$ cat src/rtl/fxp_div_pkg.sv
// rtl/fxp_div_pkg.sv - shared state encoding and sizing helpers for the fixed-point divider
package fxp_div_pkg;

   typedef enum logic [1:0] {
      IDLE  = 2'd0,
      CHECK = 2'd1,
      ITER  = 2'd2,
      DONE  = 2'd3
   } fxp_div_state_t;

   // One quotient bit is resolved per cycle over the extended dividend.
   function automatic int fxp_div_iters(input int width, input int frac_bits);
      return width + frac_bits;
   endfunction

   // Counter only has to hold N-1 down to 0.
   function automatic int fxp_div_cnt_width(input int n);
      return $clog2(n);
   endfunction

endpackage

$ cat src/rtl/fxp_divider_if.sv
// rtl/fxp_divider_if.sv - controller-facing request/result bundle of the fixed-point divider
interface fxp_divider_if #(
   parameter int WIDTH = 10
);
   logic             start;
   logic [WIDTH-1:0] in_A;
   logic [WIDTH-1:0] in_B;
   logic [WIDTH-1:0] q_out;
   logic [WIDTH-1:0] r_out;
   logic             busy;
   logic             valid;
   logic             dvz;
   logic             ovf;

   modport master (
      output start, in_A, in_B,
      input  q_out, r_out, busy, valid, dvz, ovf
   );

   modport slave (
      input  start, in_A, in_B,
      output q_out, r_out, busy, valid, dvz, ovf
   );
endinterface

$ cat src/rtl/fxp_div_datapath.sv
// rtl/fxp_div_datapath.sv - restoring divide datapath, iteration counter and result fix-up (DIV_SIGNED_EN: two's-complement operands)
module fxp_div_datapath
   import fxp_div_pkg::*;
#(
   parameter int WIDTH     = 10,
   parameter int FRAC_BITS = 4
) (
   input  logic             clk,
   input  logic             sclr,
   input  logic             load,
   input  logic             init,
   input  logic             step,
   input  logic             commit,
   input  logic             commit_dvz,
   input  logic [WIDTH-1:0] in_A,
   input  logic [WIDTH-1:0] in_B,
   output logic             b_zero,
   output logic             cnt_zero,
   output logic [WIDTH-1:0] q_out,
   output logic [WIDTH-1:0] r_out,
   output logic             dvz,
   output logic             ovf
);

   localparam int N  = fxp_div_iters(WIDTH, FRAC_BITS);
   localparam int CW = fxp_div_cnt_width(N);

   logic [WIDTH-1:0] a_mag;
   logic [WIDTH-1:0] b_mag;
   logic [WIDTH-1:0] a_mag_in;
   logic [WIDTH-1:0] b_mag_in;
   logic [WIDTH-1:0] rem;
   logic [WIDTH-1:0] rem_nxt;
   logic [WIDTH-1:0] shifted_lo;
   logic [N-1:0]     quo;
   logic [N-1:0]     quo_nxt;
   logic [CW-1:0]    cnt;
   logic             ge;
   logic [WIDTH-1:0] q_fin;
   logic [WIDTH-1:0] r_fin;
   logic             ovf_fin;

`ifdef DIV_SIGNED_EN
   localparam logic [N-1:0] S_MAX_MAG = (N'(1) << (WIDTH-1)) - N'(1);
   localparam logic [N-1:0] S_MIN_MAG = N'(1) << (WIDTH-1);

   logic sign_a;
   logic sign_b;
   logic neg_q;

   // The core only divides magnitudes; signs are kept aside for the fix-up.
   assign a_mag_in = in_A[WIDTH-1] ? (WIDTH'(0) - in_A) : in_A;
   assign b_mag_in = in_B[WIDTH-1] ? (WIDTH'(0) - in_B) : in_B;
   assign neg_q    = sign_a ^ sign_b;

   // Range-limit the magnitude against the signed Q-format bounds, then restore signs.
   always_comb begin
      ovf_fin = quo_nxt > (neg_q ? S_MIN_MAG : S_MAX_MAG);
      if (ovf_fin) begin
         q_fin = neg_q ? {1'b1, {(WIDTH-1){1'b0}}} : {1'b0, {(WIDTH-1){1'b1}}};
      end else begin
         q_fin = neg_q ? (WIDTH'(0) - quo_nxt[WIDTH-1:0]) : quo_nxt[WIDTH-1:0];
      end
      r_fin = sign_a ? (WIDTH'(0) - rem_nxt) : rem_nxt;
   end
`else
   localparam logic [N-1:0] U_MAX = (N'(1) << WIDTH) - N'(1);

   assign a_mag_in = in_A;
   assign b_mag_in = in_B;

   // Any set bit above the WIDTH-bit window means the quotient does not fit.
   always_comb begin
      ovf_fin = quo_nxt > U_MAX;
      q_fin   = ovf_fin ? {WIDTH{1'b1}} : quo_nxt[WIDTH-1:0];
      r_fin   = rem_nxt;
   end
`endif

   assign b_zero   = (b_mag == '0);
   assign cnt_zero = (cnt == '0);

   // One restoring step: shift the next dividend bit in, keep the difference when it fits.
   // rem < b_mag always, so its top bit set already guarantees the shifted value exceeds b_mag
   // and a WIDTH-bit wrapping subtraction still yields the correct remainder.
   always_comb begin
      shifted_lo = {rem[WIDTH-2:0], quo[N-1]};
      ge         = rem[WIDTH-1] || (shifted_lo >= b_mag);
      rem_nxt    = ge ? (shifted_lo - b_mag) : shifted_lo;
      quo_nxt    = {quo[N-2:0], ge};
   end

   // Operand capture, iteration state and counter.
   always_ff @(posedge clk) begin
      if (sclr) begin
         a_mag <= '0;
         b_mag <= '0;
         rem   <= '0;
         quo   <= '0;
         cnt   <= '0;
`ifdef DIV_SIGNED_EN
         sign_a <= 1'b0;
         sign_b <= 1'b0;
`endif
      end else begin
         if (load) begin
            a_mag <= a_mag_in;
            b_mag <= b_mag_in;
`ifdef DIV_SIGNED_EN
            sign_a <= in_A[WIDTH-1];
            sign_b <= in_B[WIDTH-1];
`endif
         end
         if (init) begin
            rem <= '0;
            quo <= N'(a_mag) << FRAC_BITS;
            cnt <= CW'(N-1);
         end
         if (step) begin
            rem <= rem_nxt;
            quo <= quo_nxt;
            if (!cnt_zero) begin
               cnt <= cnt - CW'(1);
            end
         end
      end
   end

   // Result registers change only on entry to DONE and hold until the next one.
   always_ff @(posedge clk) begin
      if (sclr) begin
         q_out <= '0;
         r_out <= '0;
         dvz   <= 1'b0;
         ovf   <= 1'b0;
      end else if (commit_dvz) begin
         q_out <= '0;
         r_out <= '0;
         dvz   <= 1'b1;
         ovf   <= 1'b0;
      end else if (commit) begin
         q_out <= q_fin;
         r_out <= r_fin;
         dvz   <= 1'b0;
         ovf   <= ovf_fin;
      end
   end

endmodule

$ cat src/rtl/fxp_divider.sv
// rtl/fxp_divider.sv - sequential fixed-point restoring divider top with control FSM (DIV_SIGNED_EN: signed build)
module fxp_divider
   import fxp_div_pkg::*;
#(
   parameter int WIDTH     = 10,
   parameter int FRAC_BITS = 4
) (
   input  logic        clk,
   input  logic        sclr,
   fxp_divider_if.slave bus
);

   fxp_div_state_t state;
   fxp_div_state_t state_nxt;

   logic accept;
   logic init;
   logic step;
   logic commit;
   logic commit_dvz;
   logic b_zero;
   logic cnt_zero;

   // State register.
   always_ff @(posedge clk) begin
      if (sclr) begin
         state <= IDLE;
      end else begin
         state <= state_nxt;
      end
   end

   // Next state; start is only looked at in IDLE and DONE, so it is ignored while busy.
   always_comb begin
      state_nxt = state;
      case (state)
         IDLE:    state_nxt = bus.start ? CHECK : IDLE;
         CHECK:   state_nxt = b_zero ? DONE : ITER;
         ITER:    state_nxt = cnt_zero ? DONE : ITER;
         DONE:    state_nxt = bus.start ? CHECK : IDLE;
         default: state_nxt = IDLE;
      endcase
   end

   // Datapath strobes and status outputs decoded from the current state.
   always_comb begin
      accept     = bus.start && ((state == IDLE) || (state == DONE));
      init       = (state == CHECK) && !b_zero;
      commit_dvz = (state == CHECK) && b_zero;
      step       = (state == ITER);
      commit     = (state == ITER) && cnt_zero;
      bus.busy   = (state == CHECK) || (state == ITER);
      bus.valid  = (state == DONE);
   end

   fxp_div_datapath #(
      .WIDTH     (WIDTH),
      .FRAC_BITS (FRAC_BITS)
   ) u_datapath (
      .clk        (clk),
      .sclr       (sclr),
      .load       (accept),
      .init       (init),
      .step       (step),
      .commit     (commit),
      .commit_dvz (commit_dvz),
      .in_A       (bus.in_A),
      .in_B       (bus.in_B),
      .b_zero     (b_zero),
      .cnt_zero   (cnt_zero),
      .q_out      (bus.q_out),
      .r_out      (bus.r_out),
      .dvz        (bus.dvz),
      .ovf        (bus.ovf)
   );

endmodule

$ cat src/flat_wrapper.sv
// flat-port wrapper written by rule: the top's interface ports become plain ports
module fxp_divider_flat import fxp_div_pkg::*;
#(
   parameter int WIDTH     = 10,
   parameter int FRAC_BITS = 4
)
  (clk, sclr, bus_start, bus_in_A, bus_in_B, bus_q_out, bus_r_out, bus_busy, bus_valid, bus_dvz, bus_ovf);
  fxp_divider_if #(.WIDTH(WIDTH)) bus_i ();
  input  logic clk;
  input  logic sclr;
  input wire logic [$bits(bus_i.start)-1:0] bus_start;
  input wire logic [$bits(bus_i.in_A)-1:0] bus_in_A;
  input wire logic [$bits(bus_i.in_B)-1:0] bus_in_B;
  output wire logic [$bits(bus_i.q_out)-1:0] bus_q_out;
  output wire logic [$bits(bus_i.r_out)-1:0] bus_r_out;
  output wire logic [$bits(bus_i.busy)-1:0] bus_busy;
  output wire logic [$bits(bus_i.valid)-1:0] bus_valid;
  output wire logic [$bits(bus_i.dvz)-1:0] bus_dvz;
  output wire logic [$bits(bus_i.ovf)-1:0] bus_ovf;
  assign bus_i.start = bus_start;
  assign bus_i.in_A = bus_in_A;
  assign bus_i.in_B = bus_in_B;
  assign bus_q_out = bus_i.q_out;
  assign bus_r_out = bus_i.r_out;
  assign bus_busy = bus_i.busy;
  assign bus_valid = bus_i.valid;
  assign bus_dvz = bus_i.dvz;
  assign bus_ovf = bus_i.ovf;
  fxp_divider #(.WIDTH(WIDTH), .FRAC_BITS(FRAC_BITS)) u_core (.clk(clk), .sclr(sclr), .bus(bus_i));
endmodule
$ cat config.mk
export PLATFORM = asap7
export DESIGN_NAME = fxp_divider_flat
export DESIGN_NICKNAME = d
export VERILOG_FILES = /design/src/rtl/fxp_div_pkg.sv /design/src/rtl/fxp_divider_if.sv /design/src/rtl/fxp_div_datapath.sv /design/src/rtl/fxp_divider.sv /design/src/flat_wrapper.sv
export SDC_FILE = /design/constraint.sdc
export NUM_CORES = 1
export LEC_CHECK = 0
export ABC_AREA = 1
export BUFFER_PORTS_ARGS = -buffer_cell BUFx2_ASAP7_75t_R
export CORE_ASPECT_RATIO = 1.75
export CORE_MARGIN = 1.2
export CORE_UTILIZATION = 59
export CORNER = BC
export DETAILED_ROUTE_END_ITERATION = 8
export PLACE_DENSITY = 0.81
export SLEW_MARGIN = 30
export SYNTH_ARGS = -nofsm -noshare
export SYNTH_HDL_FRONTEND = slang
export SYNTH_SLANG_ARGS = --single-unit
export TNS_END_PERCENT = 5
$ cat constraint.sdc
# times in ps, capacitances in fF
create_clock -name clk -period 258 [get_ports clk]
set_input_delay 25.8 -clock clk [delete_from_list [all_inputs] [get_ports clk]]
set_output_delay 25.8 -clock clk [all_outputs]
set_load 3 [all_outputs]
==> reports/metrics.csv, run 1 <==
stage,metric,value,unit
run_status,run_status,finished clean,
timing,setup-tns-final,0,ps
drt,drt-vias-per-instance,6.51,
finish,fillers,553,
place,gpl.final_weighted_congestion,0.613,
worst_setup_path,worst-r2r-setup-slack,14,ps
timing,worst_slack,14.3,ps
finish,num_antenna_cells,0,
logic_synthesis,mean_instance_size_in_the_synthesized_netlist,0.125,um^2
timing,rsz0062_at_grt,false,
hold_path,timing.hold.worst.class,in -> reg,
worst_setup_path,criticalPathCategory,reg -> reg,
clocking,cts_hold_buf,0,
finish,final_layout_size_suffix_gt1_share,27.5,%
timing,finalHoldViolCount,0,
drt,drt-pass1-iter-count,4,
logic_synthesis,post_synth_num_cell_types,34,
logic_synthesis,ys_seq_elements,72,
place,detailedPlacementHpwl,946,um
place,portBuffers,46,
clocking,clock_path_buffers,2,
die,die-width,10.1,um
clocking,cts_buffers,9,
drt,drt-wirelength-per-cell,1.91,um
logic_synthesis,yosys.area_share.simple,23.4,%
timing,finalCritPeriodShare,94.5,%
worst_setup_path,crit_path_max_fanout,10,
pwr,pwr-share-comb,35.8,%
pwr,seq_pwr_share,36.0,%
drt,vias,4165,
die,floorplan.die_area,161,um^2
drt,routed-wl-m4,70,um
clocking,tritoncts,built,
clocking,cts_root_buf,BUFx4,
logic_synthesis,netlist_area,61.5,um^2
place,pre_cts_slack,16.3,ps
timing,slew_of_the_pin_with_the_lowest_slew_margin,87.9,ps
logic_synthesis,synth-warning-count,1,
clocking,htree_levels,3,
finish,final_nets,561,
pwr,power_leakage,0.0435,uW
timing,drv_slew,0,
clocking,clk_latency,48,ps
pwr,cellInternalPower,961,uW
grt,grt_first_pass_wirelength,1.96,mm
pwr,netSwitchingFraction,35.7,%
timing,clock_skews,3.55,ps
pwr,pwr-share-clk,28.2,%
drt,wire_length_on_m3,742,um
drt,drc,0,
pwr,power_per_cell_area,21500,nW/um^2
die,design.core.area,101,um^2
logic_synthesis,share_of_synthesized_flip_flops_with_an_asynchronous_set_or_reset,0,%
finish,area.growth.synth_to_final,12.9,%
clocking,cts.sinks,72,
clocking,clk_pin_slew_worst_paths,20,ps
worst_setup_path,cp_data_arrival_time,279,ps
pwr,p_sw,534,uW
logic_synthesis,synth_nets,515,
logic_synthesis,adder_cell_share_of_the_synthesized_area,0.332,%
run,max_cap_viol_count,0,
die,io_pins,47,
worst_setup_path,timing.critical_path.from_type,register,
finish,fin_util,68.5,%
drt,postRouteAntennaNets,0,
logic_synthesis,seq_area_frac_synth,34.1,%
die,rows,49,
worst_setup_path,worst_setup_path_end_kind,register,
timing,setup_viol,0,
grt,maximum_number_of_pins_on_one_net_before_global_route_repair,34,
drt,drt-total-wl,1.22,mm
timing,slew_headroom,72.5,%
clocking,postCtsSetupBuffers,0,
drt,wirelength_m2,350,um
logic_synthesis,main_combinational_cell_family_by_area_after_synthesis,compound AO/OA/AOI/OAI gates,
die,die_y,15.9,um
drt,drt_iter0_markers,47,
pwr,power.ir.vdd_worst,5.04,mV
logic_synthesis,synth_cells,491,
die,initial_core_util,60.6,%
timing,fin_crit,244,ps
logic_synthesis,yosys.area_share.xor_xnor,4.81,%
timing,fmax,4100,MHz
grt,grt_pass1_vias,4204,
logic_synthesis,yosys_most_used_dff,DFFHQNx1,
clocking,cts_resized,0,
logic_synthesis,synth_compound_gate_area_share,28.3,%
grt,global_route.overflow_total,0,
worst_setup_path,worst_ep_required_time,293,ps
grt,total_routing_usage_gr,9.77,%
## kinds of logic after synthesis
family                   after synthesis
AO/OA/AOI/OAI                        155
AND/OR/NAND/NOR                      150
buffers and inverters                 95
flip-flops                            72
XOR/XNOR                              18
adder cells (fa/ha/maj)                1
## power groups by stage
stage | Combinational (uW) | Clock [uW] | Sequential (uW)
floorplan | 476 | 0 | 546
global placement | 528 | 0 | 553
detailed placement | 533 | 0 | 554
CTS | 536 | 422 | 538
global route | 558 | 435 | 541
finish | 535 | 422 | 538
## synthesized netlist by cell type (2+ instances only)
library cell / count / area share [%]
NAND2x2: 2 / 0.47
AOI22x1: 3 / 0.71
AOI21x1: 48 / 9.1
OR4x1: 9 / 1.5
NOR2x1: 45 / 6.4
AND4x1: 3 / 0.50
BUFx2: 16 / 1.9
OA21x2: 14 / 2.3
INVx1: 64 / 4.6
AOI211x1: 11 / 3.1
INVx2: 2 / 0.19
BUFx3: 4 / 0.57
XOR2x2: 6 / 1.6
OR2x2: 8 / 1.1
AND3x1: 14 / 2.0
OA211x2: 10 / 1.9
XNOR2x2: 7 / 1.8
DFFHQNx1: 72 / 34
BUFx6f: 4 / 0.95
AO21x1: 45 / 6.4
NAND2x1: 38 / 5.4
BUFx4f: 2 / 0.38
BUFx5: 3 / 0.57
XOR2x1: 2 / 0.57
AND2x2: 18 / 2.6
OAI21x1: 23 / 4.4
XNOR2x1: 3 / 0.85
NAND3x1: 9 / 2.3
## final cells by class
| cell class | instances | area [um^2] | share of cell area [%] |
|---|---|---|---|
| clock inverters | 2 | 0.423 | 0.609 |
| multi-input cells | 324 | 34.9 | 50.3 |
| well taps | 98 | 2.86 | 4.11 |
| inverters | 66 | 2.92 | 4.20 |
| repair buffers | 64 | 4.99 | 7.18 |
| clock buffers | 14 | 2.38 | 3.42 |
| flip-flops and latches | 72 | 21.0 | 30.2 |
## cell usage in the layout (no fill, tap or decap), types with 2 or more instances in the layout
cell type and n:
XNOR2x1 3, XOR2x1 2, INVx2 2, BUFx12 2
BUFx3 17, NAND2x1 38, OAI21x1 23, NAND3x1 9
BUFx24 2, INVx1 64, AND4x1 3, AOI22x1 3
AOI211x1 11, BUFx2 46, XOR2x2 6, AND3x1 14
AOI21x1 48, OA21x2 14, OR4x1 9, OA211x2 10
DFFHQNx1 72, AO21x1 45, AND2x2 18, NAND2x2 2
BUFx4 9, NOR2x1 45, XNOR2x2 7, OR2x2 8
## worst max-delay path: stages, from the launching register on
cell and delay [ps]:
DFFHQNx1 52, INVx1 18, NAND2x1 18, AOI21x1 15
OAI21x1 17, INVx2 9, AOI21x1 13, OAI21x1 33
NAND2x1 28, NAND3x1 11, AOI21x1 10
## registers in the layout (all words and copies together), names as in the netlist
register	flops
u_core.u_datapath.quo	14
u_core.u_datapath.a_mag	10
u_core.u_datapath.b_mag	10
u_core.u_datapath.q_out	10
u_core.u_datapath.r_out	10
u_core.u_datapath.rem	10
u_core.u_datapath.cnt	4
u_core.state	2
u_core.u_datapath.dvz	1
u_core.u_datapath.ovf	1
## through the flow
step / instance area (um^2) / total power, uW / std cells / hold slack, ps
4_1_cts: 69.5 / 1500 / 640 / 1.76
3_3_place_gp: 66.7 / 1080 / 624 / 40.4
6_report: 69.5 / 1500 / 640 / 2.14
2_1_floorplan: 61.5 / 1020 / 491 / 39.1
5_1_grt: 69.5 / 1530 / 640 / 0.360
3_5_place_dp: 66.7 / 1090 / 624 / 40.3
## path summary, 6_finish.rpt
path | from | to | depth (start not counted)
worst max-delay path | u_core.u_datapath.b_mag[3] | u_core.u_datapath.rem[3] | 10
worst min-delay path | bus_in_A[1] | u_core.u_datapath.a_mag[1] | 3
worst max register to register | u_core.u_datapath.b_mag[3] | u_core.u_datapath.rem[3] | 10
worst min register to register | u_core.u_datapath.q_out[2] | u_core.u_datapath.q_out[2] | 1
## layer usage
metal	GRT usage, %	vias up	part of all wire [%]
M1	-	1694	-
M2	16.5	2264	29
M3	24.2	159	61
M4	2.28	48	5.7
M5	3.49	0	4.7
M6	0	0	0
M7	0	-	0
Note: power is estimated with default switching activity, not from simulation.
==> run 2: changes to the inputs <==
- clock period: 258 -> 305 ps (I/O delays scaled with it)
==> reports/metrics.csv, run 2 (synthesis gave the netlist of run 1 again) <==
stage,metric,value,unit,change
place,detailedPlacementHpwl,941,um,-0.54%
clocking,cts_hold_buf,0,,unchanged
timing,finalCritPeriodShare,88.9,%,-5.6 points
grt,maximum_number_of_pins_on_one_net_before_global_route_repair,40,,+18%
worst_setup_path,timing.rr.end,u_core.u_datapath.rem[6],,
hold_path,timing.hold.worst.class,in -> reg,,
pwr,power_per_cell_area,17800,nW/um^2,-17%
grt,grt_first_pass_wirelength,1.93,mm,-1.5%
run,max_cap_viol_count,0,,unchanged
die,rows,49,,unchanged
finish,num_antenna_cells,0,,unchanged
hold_path,timing.hold.worst.start,bus_in_A[5],,
clocking,clock_path_buffers,2,,unchanged
finish,multi_input_area,34.9,um^2,unchanged
timing,fin_crit,271,ps,+27.3 ps
worst_setup_path,worst_ep_required_time,339,ps,+45 ps
finish,area.growth.synth_to_final,10.9,%,
hold_path,whs_endpoint,u_core.u_datapath.a_mag[5],,
die,floorplan.die_area,161,um^2,unchanged
finish,seq_area,21.0,um^2,unchanged
worst_setup_path,criticalPathCategory,reg -> reg,,
drt,drt-wirelength-per-cell,1.92,um,+0.59%
worst_setup_path,ff2ff_path_depth,10,,unchanged
die,die_y,15.9,um,unchanged
clocking,cts_resized,0,,unchanged
finish,flip_flop_count_of_the_largest_register_after_layout,14,,unchanged
grt,grt_pass1_vias,4141,,-1.5%
timing,slew_of_the_pin_with_the_lowest_slew_margin,108,ps,+19.9 ps
drt,drt-total-wl,1.21,mm,-0.98%
finish,final_layout_size_suffix_gt1_share,26.1,%,-1.4 points
clocking,postCtsSetupBuffers,0,,unchanged
clocking,cts_buffers,9,,unchanged
timing,finalHoldViolCount,0,,unchanged
drt,drt_iter0_markers,59,,+26%
clocking,cts_root_buf,BUFx4,,
die,initial_core_util,60.6,%,unchanged
clocking,htree_levels,3,,unchanged
worst_setup_path,worst-r2r-setup-slack,34,ps,+20 ps
clocking,cts.sinks,72,,unchanged
finish,finish.cell_count_without_fillers,630,,-1.6%
drt,drt-pass1-iter-count,4,,unchanged
clocking,tritoncts,built,,
clocking,clk_latency,47,ps,about the same
worst_setup_path,timing.critical_path.from_type,register,,
drt,postRouteAntennaNets,0,,unchanged
finish,largest-register,u_core.u_datapath.quo,,
drt,drt-vias-per-instance,6.62,,+1.8%
finish,mostFrequentLayoutCell,DFFHQNx1,,
die,design.core.area,101,um^2,unchanged
timing,drv_slew,0,,unchanged
timing,rsz0062_at_grt,false,,
grt,global_route.overflow_total,0,,unchanged
pwr,power.ir.vdd_worst,4.95,mV,-1.9%
timing,clock_skews,3.18,ps,-0.366 ps
worst_setup_path,worst_r2r_startpoint,u_core.u_datapath.quo[13],,
finish,final_nets,551,,-1.8%
timing,fmax,3690,MHz,-10%
die,die-width,10.1,um,unchanged
run_status,run_status,finished clean,,
worst_setup_path,worst_setup_path_end_kind,register,,
grt,total_routing_usage_gr,9.61,%,-0.16 points
finish,fillers,554,,+0.18%
drt,vias,4173,,+0.19%
pwr,power_leakage,0.0420,uW,-3.4%
place,portBuffers,46,,unchanged
worst_setup_path,cp_data_arrival_time,305,ps,+26 ps
worst_setup_path,crit_path_max_fanout,14,,+4
place,placedCellCount,614,,-1.6%
finish,final_cell_mix,"DFFHQNx1 (72), INVx1 (64), AOI21x1 (48)",,
timing,slew_headroom,66.3,%,-6.2 points
die,io_pins,47,,unchanged
timing,setup-tns-final,0,ps,unchanged
timing,setup_viol,0,,unchanged
place,gpl.final_weighted_congestion,0.610,,-0.54%
hold_path,min_delay_path_depth,3,,unchanged
clocking,clk_pin_slew_worst_paths,19,ps,about the same
drt,drc,0,,unchanged
-- run 2: cell types whose count changed in the layout (fill, tap and decap cells not counted), sizes merged --
| cell | delta |
|---|---|
| BUF | -11 |
| INV | +1 |
-- run 2: worst max path at each step --
stage                                      end  cells after the start                 startpoint  slack (ps)
floorplan           u_core.u_datapath.r_out[7]                     11  u_core.u_datapath.quo[13]          69
global placement      u_core.u_datapath.rem[2]                     10  u_core.u_datapath.quo[13]          39
detailed placement    u_core.u_datapath.rem[2]                     10  u_core.u_datapath.quo[13]          34
CTS                   u_core.u_datapath.rem[6]                     10  u_core.u_datapath.quo[13]          34
global route          u_core.u_datapath.rem[7]                     10  u_core.u_datapath.quo[13]          25
finish                u_core.u_datapath.rem[6]                     10  u_core.u_datapath.quo[13]          34
-- run 2: per-stage QoR --
stage               worst slack (ps)  util [%]  power [uW]  area [um^2]  hold slack, ps
detailed placement              33.8      64.8         910         65.7            40.4
global route                    25.0      67.2        1240         68.2            5.38
floorplan                       69.1         -         865         61.5            39.1
CTS                             34.4      67.2        1210         68.2            6.77
global placement                39.1      64.8         905         65.7            40.4
finish                          34.0      67.2        1210         68.2            7.11
-- run 2: final cells by class --
class                      count  share of cell area [%]
clock buffer                  13                    2.84
clock inverter                 3                   0.748
inverter                      66                    4.28
multi-input combinational    324                    51.2
sequential                    72                    30.8
tap                           98                    4.19
timing repair buffer          54                    5.94
-- run 2: power by group --
part | switching [uW] | total (uW) | leakage, uW | internal [uW]
clock | 142 | 315 | 0.00193 | 174
combinational | 271 | 441 | 0.0284 | 170
sequential | 37.0 | 457 | 0.0118 | 420
total | 450 | 1210 | 0.0420 | 763
-- run 2: critical path, stage by stage, from the launching register on --
cell and delay [ps]:
DFFHQNx1 44, INVx1 15, NOR2x1 14, FAx1 38, INVx1 19, NOR3x1 13, OAI21x1 12, AOI21x1 50
OA21x2 32, NAND2x1 7, AOI21x1 9
-- run 2: metal layers --
metal,wire length (um),share of wire (%),global-route usage [%]
M6,0,0,0
M7,0,0,0
M2,366,30,16.9
M3,731,60,23.8
M5,47,3.9,2.66
M4,64,5.3,2.28
==> run 3: changes to the inputs <==
- clock period: 305 -> 290 ps (I/O delays scaled with it)
==> reports/metrics.csv, run 3 (synthesis gave the netlist of run 1 again) <==
stage,metric,value,unit,change
run_status,run_status,finished clean,,
worst_setup_path,crit_path_max_fanout,14,,unchanged
finish,mostFrequentLayoutCell,DFFHQNx1,,
die,io_pins,47,,unchanged
grt,grt_pass1_vias,4161,,+0.48%
finish,flip_flop_count_of_the_largest_register_after_layout,14,,unchanged
worst_setup_path,crit_path_top_delay_cell,DFFHQNx1,,
finish,area.growth.synth_to_final,11.9,%,
worst_setup_path,criticalPathCategory,reg -> reg,,
finish,final_cell_mix,"DFFHQNx1 (72), INVx1 (64), AOI21x1 (48)",,
timing,slew_headroom,67.1,%,+0.79 points
drt,drt_iter0_markers,64,,+8.5%
drt,postRouteAntennaNets,0,,unchanged
die,initial_core_util,60.6,%,unchanged
clocking,clock_path_buffers,2,,unchanged
drt,drt-wirelength-per-cell,1.96,um,+1.9%
worst_setup_path,crit_buf_inv,0,,-2
die,die_y,15.9,um,unchanged
drt,vias,4162,,-0.26%
pwr,power_per_cell_area,19300,nW/um^2,+8.4%
hold_path,timing.hold.worst.start,bus_in_A[6],,
finish,final_layout_size_suffix_gt1_share,26.5,%,+0.41 points
clocking,cts_root_buf,BUFx4,,
timing,rsz0062_at_grt,false,,
place,gpl.final_weighted_congestion,0.606,,-0.59%
clocking,clk_latency,49,ps,+2 ps
worst_setup_path,timing.critical_path.from_type,register,,
hold_path,timing.hold.worst.class,in -> reg,,
finish,num_antenna_cells,0,,unchanged
timing,holdWs,5.45,ps,-1.66 ps
worst_setup_path,critPathTopFamily,simple AND/OR/NAND/NOR gates,,
finish,final_nets,554,,+0.54%
timing,clock_skews,4.28,ps,+1.10 ps
drt,drt-pass1-iter-count,3,,-1
timing,fmax,3960,MHz,+7.2%
grt,total_routing_usage_gr,9.80,%,+0.19 points
timing,finalHoldViolCount,0,,unchanged
worst_setup_path,worst_ep_required_time,325,ps,-14 ps
drt,drt-vias-per-instance,6.58,,-0.74%
clocking,cts_hold_buf,0,,unchanged
worst_setup_path,critPathLaunch,u_core.u_datapath.rem[1],,
drt,drc,0,,unchanged
clocking,htree_levels,3,,unchanged
worst_setup_path,critical_path.cell_chain,"XNOR2x2, NAND2x1, NOR3x1, OAI21x1, AOI21x1, NAND3x1, NAND2x1, AOI21x1",,
timing,drv_slew,0,,unchanged
clocking,postCtsSetupBuffers,0,,unchanged
pwr,power.ir.vdd_worst,5.85,mV,+18%
timing,fin_crit,253,ps,-18.2 ps
clocking,tritoncts,built,,
run,max_cap_viol_count,0,,unchanged
grt,global_route.overflow_total,0,,unchanged
worst_setup_path,worst_setup_path_end_kind,register,,
finish,fillers,539,,-2.7%
grt,maximum_number_of_pins_on_one_net_before_global_route_repair,40,,unchanged
die,rows,49,,unchanged
timing,setup-tns-final,0,ps,unchanged
pwr,total_power,1330,uW,+9.4%
drt,drt-total-wl,1.24,mm,+2.4%
pwr,power_leakage,0.0426,uW,+1.4%
clocking,cts.sinks,72,,unchanged
worst_setup_path,worst_r2r_startpoint,u_core.u_datapath.rem[1],,
clocking,clk_pin_slew_worst_paths,20,ps,about the same
clocking,cts_buffers,9,,unchanged
finish,fin_util,67.8,%,+0.60 points
timing,setup_viol,0,,unchanged
timing,slew_of_the_pin_with_the_lowest_slew_margin,105,ps,-2.54 ps
clocking,cts_resized,0,,unchanged
die,die-width,10.1,um,unchanged
place,portBuffers,46,,unchanged
worst_setup_path,delay_of_the_slowest_cell_on_the_worst_path,61,ps,+11 ps
die,design.core.area,101,um^2,unchanged
die,floorplan.die_area,161,um^2,unchanged
grt,grt_first_pass_wirelength,1.95,mm,+0.93%
place,detailedPlacementHpwl,951,um,+1.0%
finish,largest-register,u_core.u_datapath.quo,,
timing,finalCritPeriodShare,87.2,%,-1.7 points
worst_setup_path,cp_data_arrival_time,288,ps,-17 ps
run 3: cell types whose count changed in the layout (fill, tap and decap cells not counted), sizes merged:
| cell | previous run | this run |
|---|---|---|
| BUF | 67 | 71 |
| INV | 68 | 67 |
run 3: metrics by stage:
stage | setup slack [ps] | instances | cell area (um^2)
global placement | 42.7 | 617 | 66.0
CTS | 38.2 | 633 | 68.8
finish | 37.2 | 633 | 68.8
floorplan | 54.1 | 491 | 61.5
global route | 29.1 | 633 | 68.8
detailed placement | 42.1 | 617 | 66.0
run 3: cell type report:
| type | instances | area, um^2 | share of cell area, % |
|---|---|---|---|
| multi-input cells | 324 | 34.9 | 50.8 |
| flip-flops and latches | 72 | 21.0 | 30.5 |
| repair buffers | 57 | 4.32 | 6.27 |
| inverters | 66 | 2.92 | 4.24 |
| well taps | 98 | 2.86 | 4.15 |
| clock buffers | 14 | 2.38 | 3.45 |
| clock inverters | 2 | 0.423 | 0.615 |
run 3: worst register-to-register path, stage delays in order (launching register included):
cell	delay, ps
DFFHQNx1	61
XNOR2x2	37
NAND2x1	14
NOR3x1	13
OAI21x1	16
AOI21x1	40
NAND3x1	39
NAND2x1	11
AOI21x1	9
run 3: worst paths after layout:
kind                                end  depth (start not counted)  slack (ps)
min          u_core.u_datapath.a_mag[6]                          3           5
max            u_core.u_datapath.rem[7]                          8          37
max reg2reg    u_core.u_datapath.rem[7]                          8          37
min reg2reg  u_core.u_datapath.q_out[6]                          1          41
run 3: where the power goes:
part           total, uW  internal [uW]  switching [uW]  leakage, uW
sequential           479            441            37.5       0.0118
combinational        471            182             289       0.0286
clock                376            226             150      0.00232
run 3: per-layer routing:
| layer | share of wire [%] | GRT usage (%) | vias to the layer above | routed length, um |
|---|---|---|---|---|
| M1 | - | - | 1680 | - |
| M2 | 29 | 16.5 | 2217 | 358 |
| M3 | 59 | 24.0 | 213 | 735 |
| M4 | 6.8 | 2.57 | 52 | 84 |
| M5 | 4.8 | 3.60 | 0 | 59 |
| M6 | 0 | 0 | 0 | 0 |
| M7 | 0 | 0 | - | 0 |
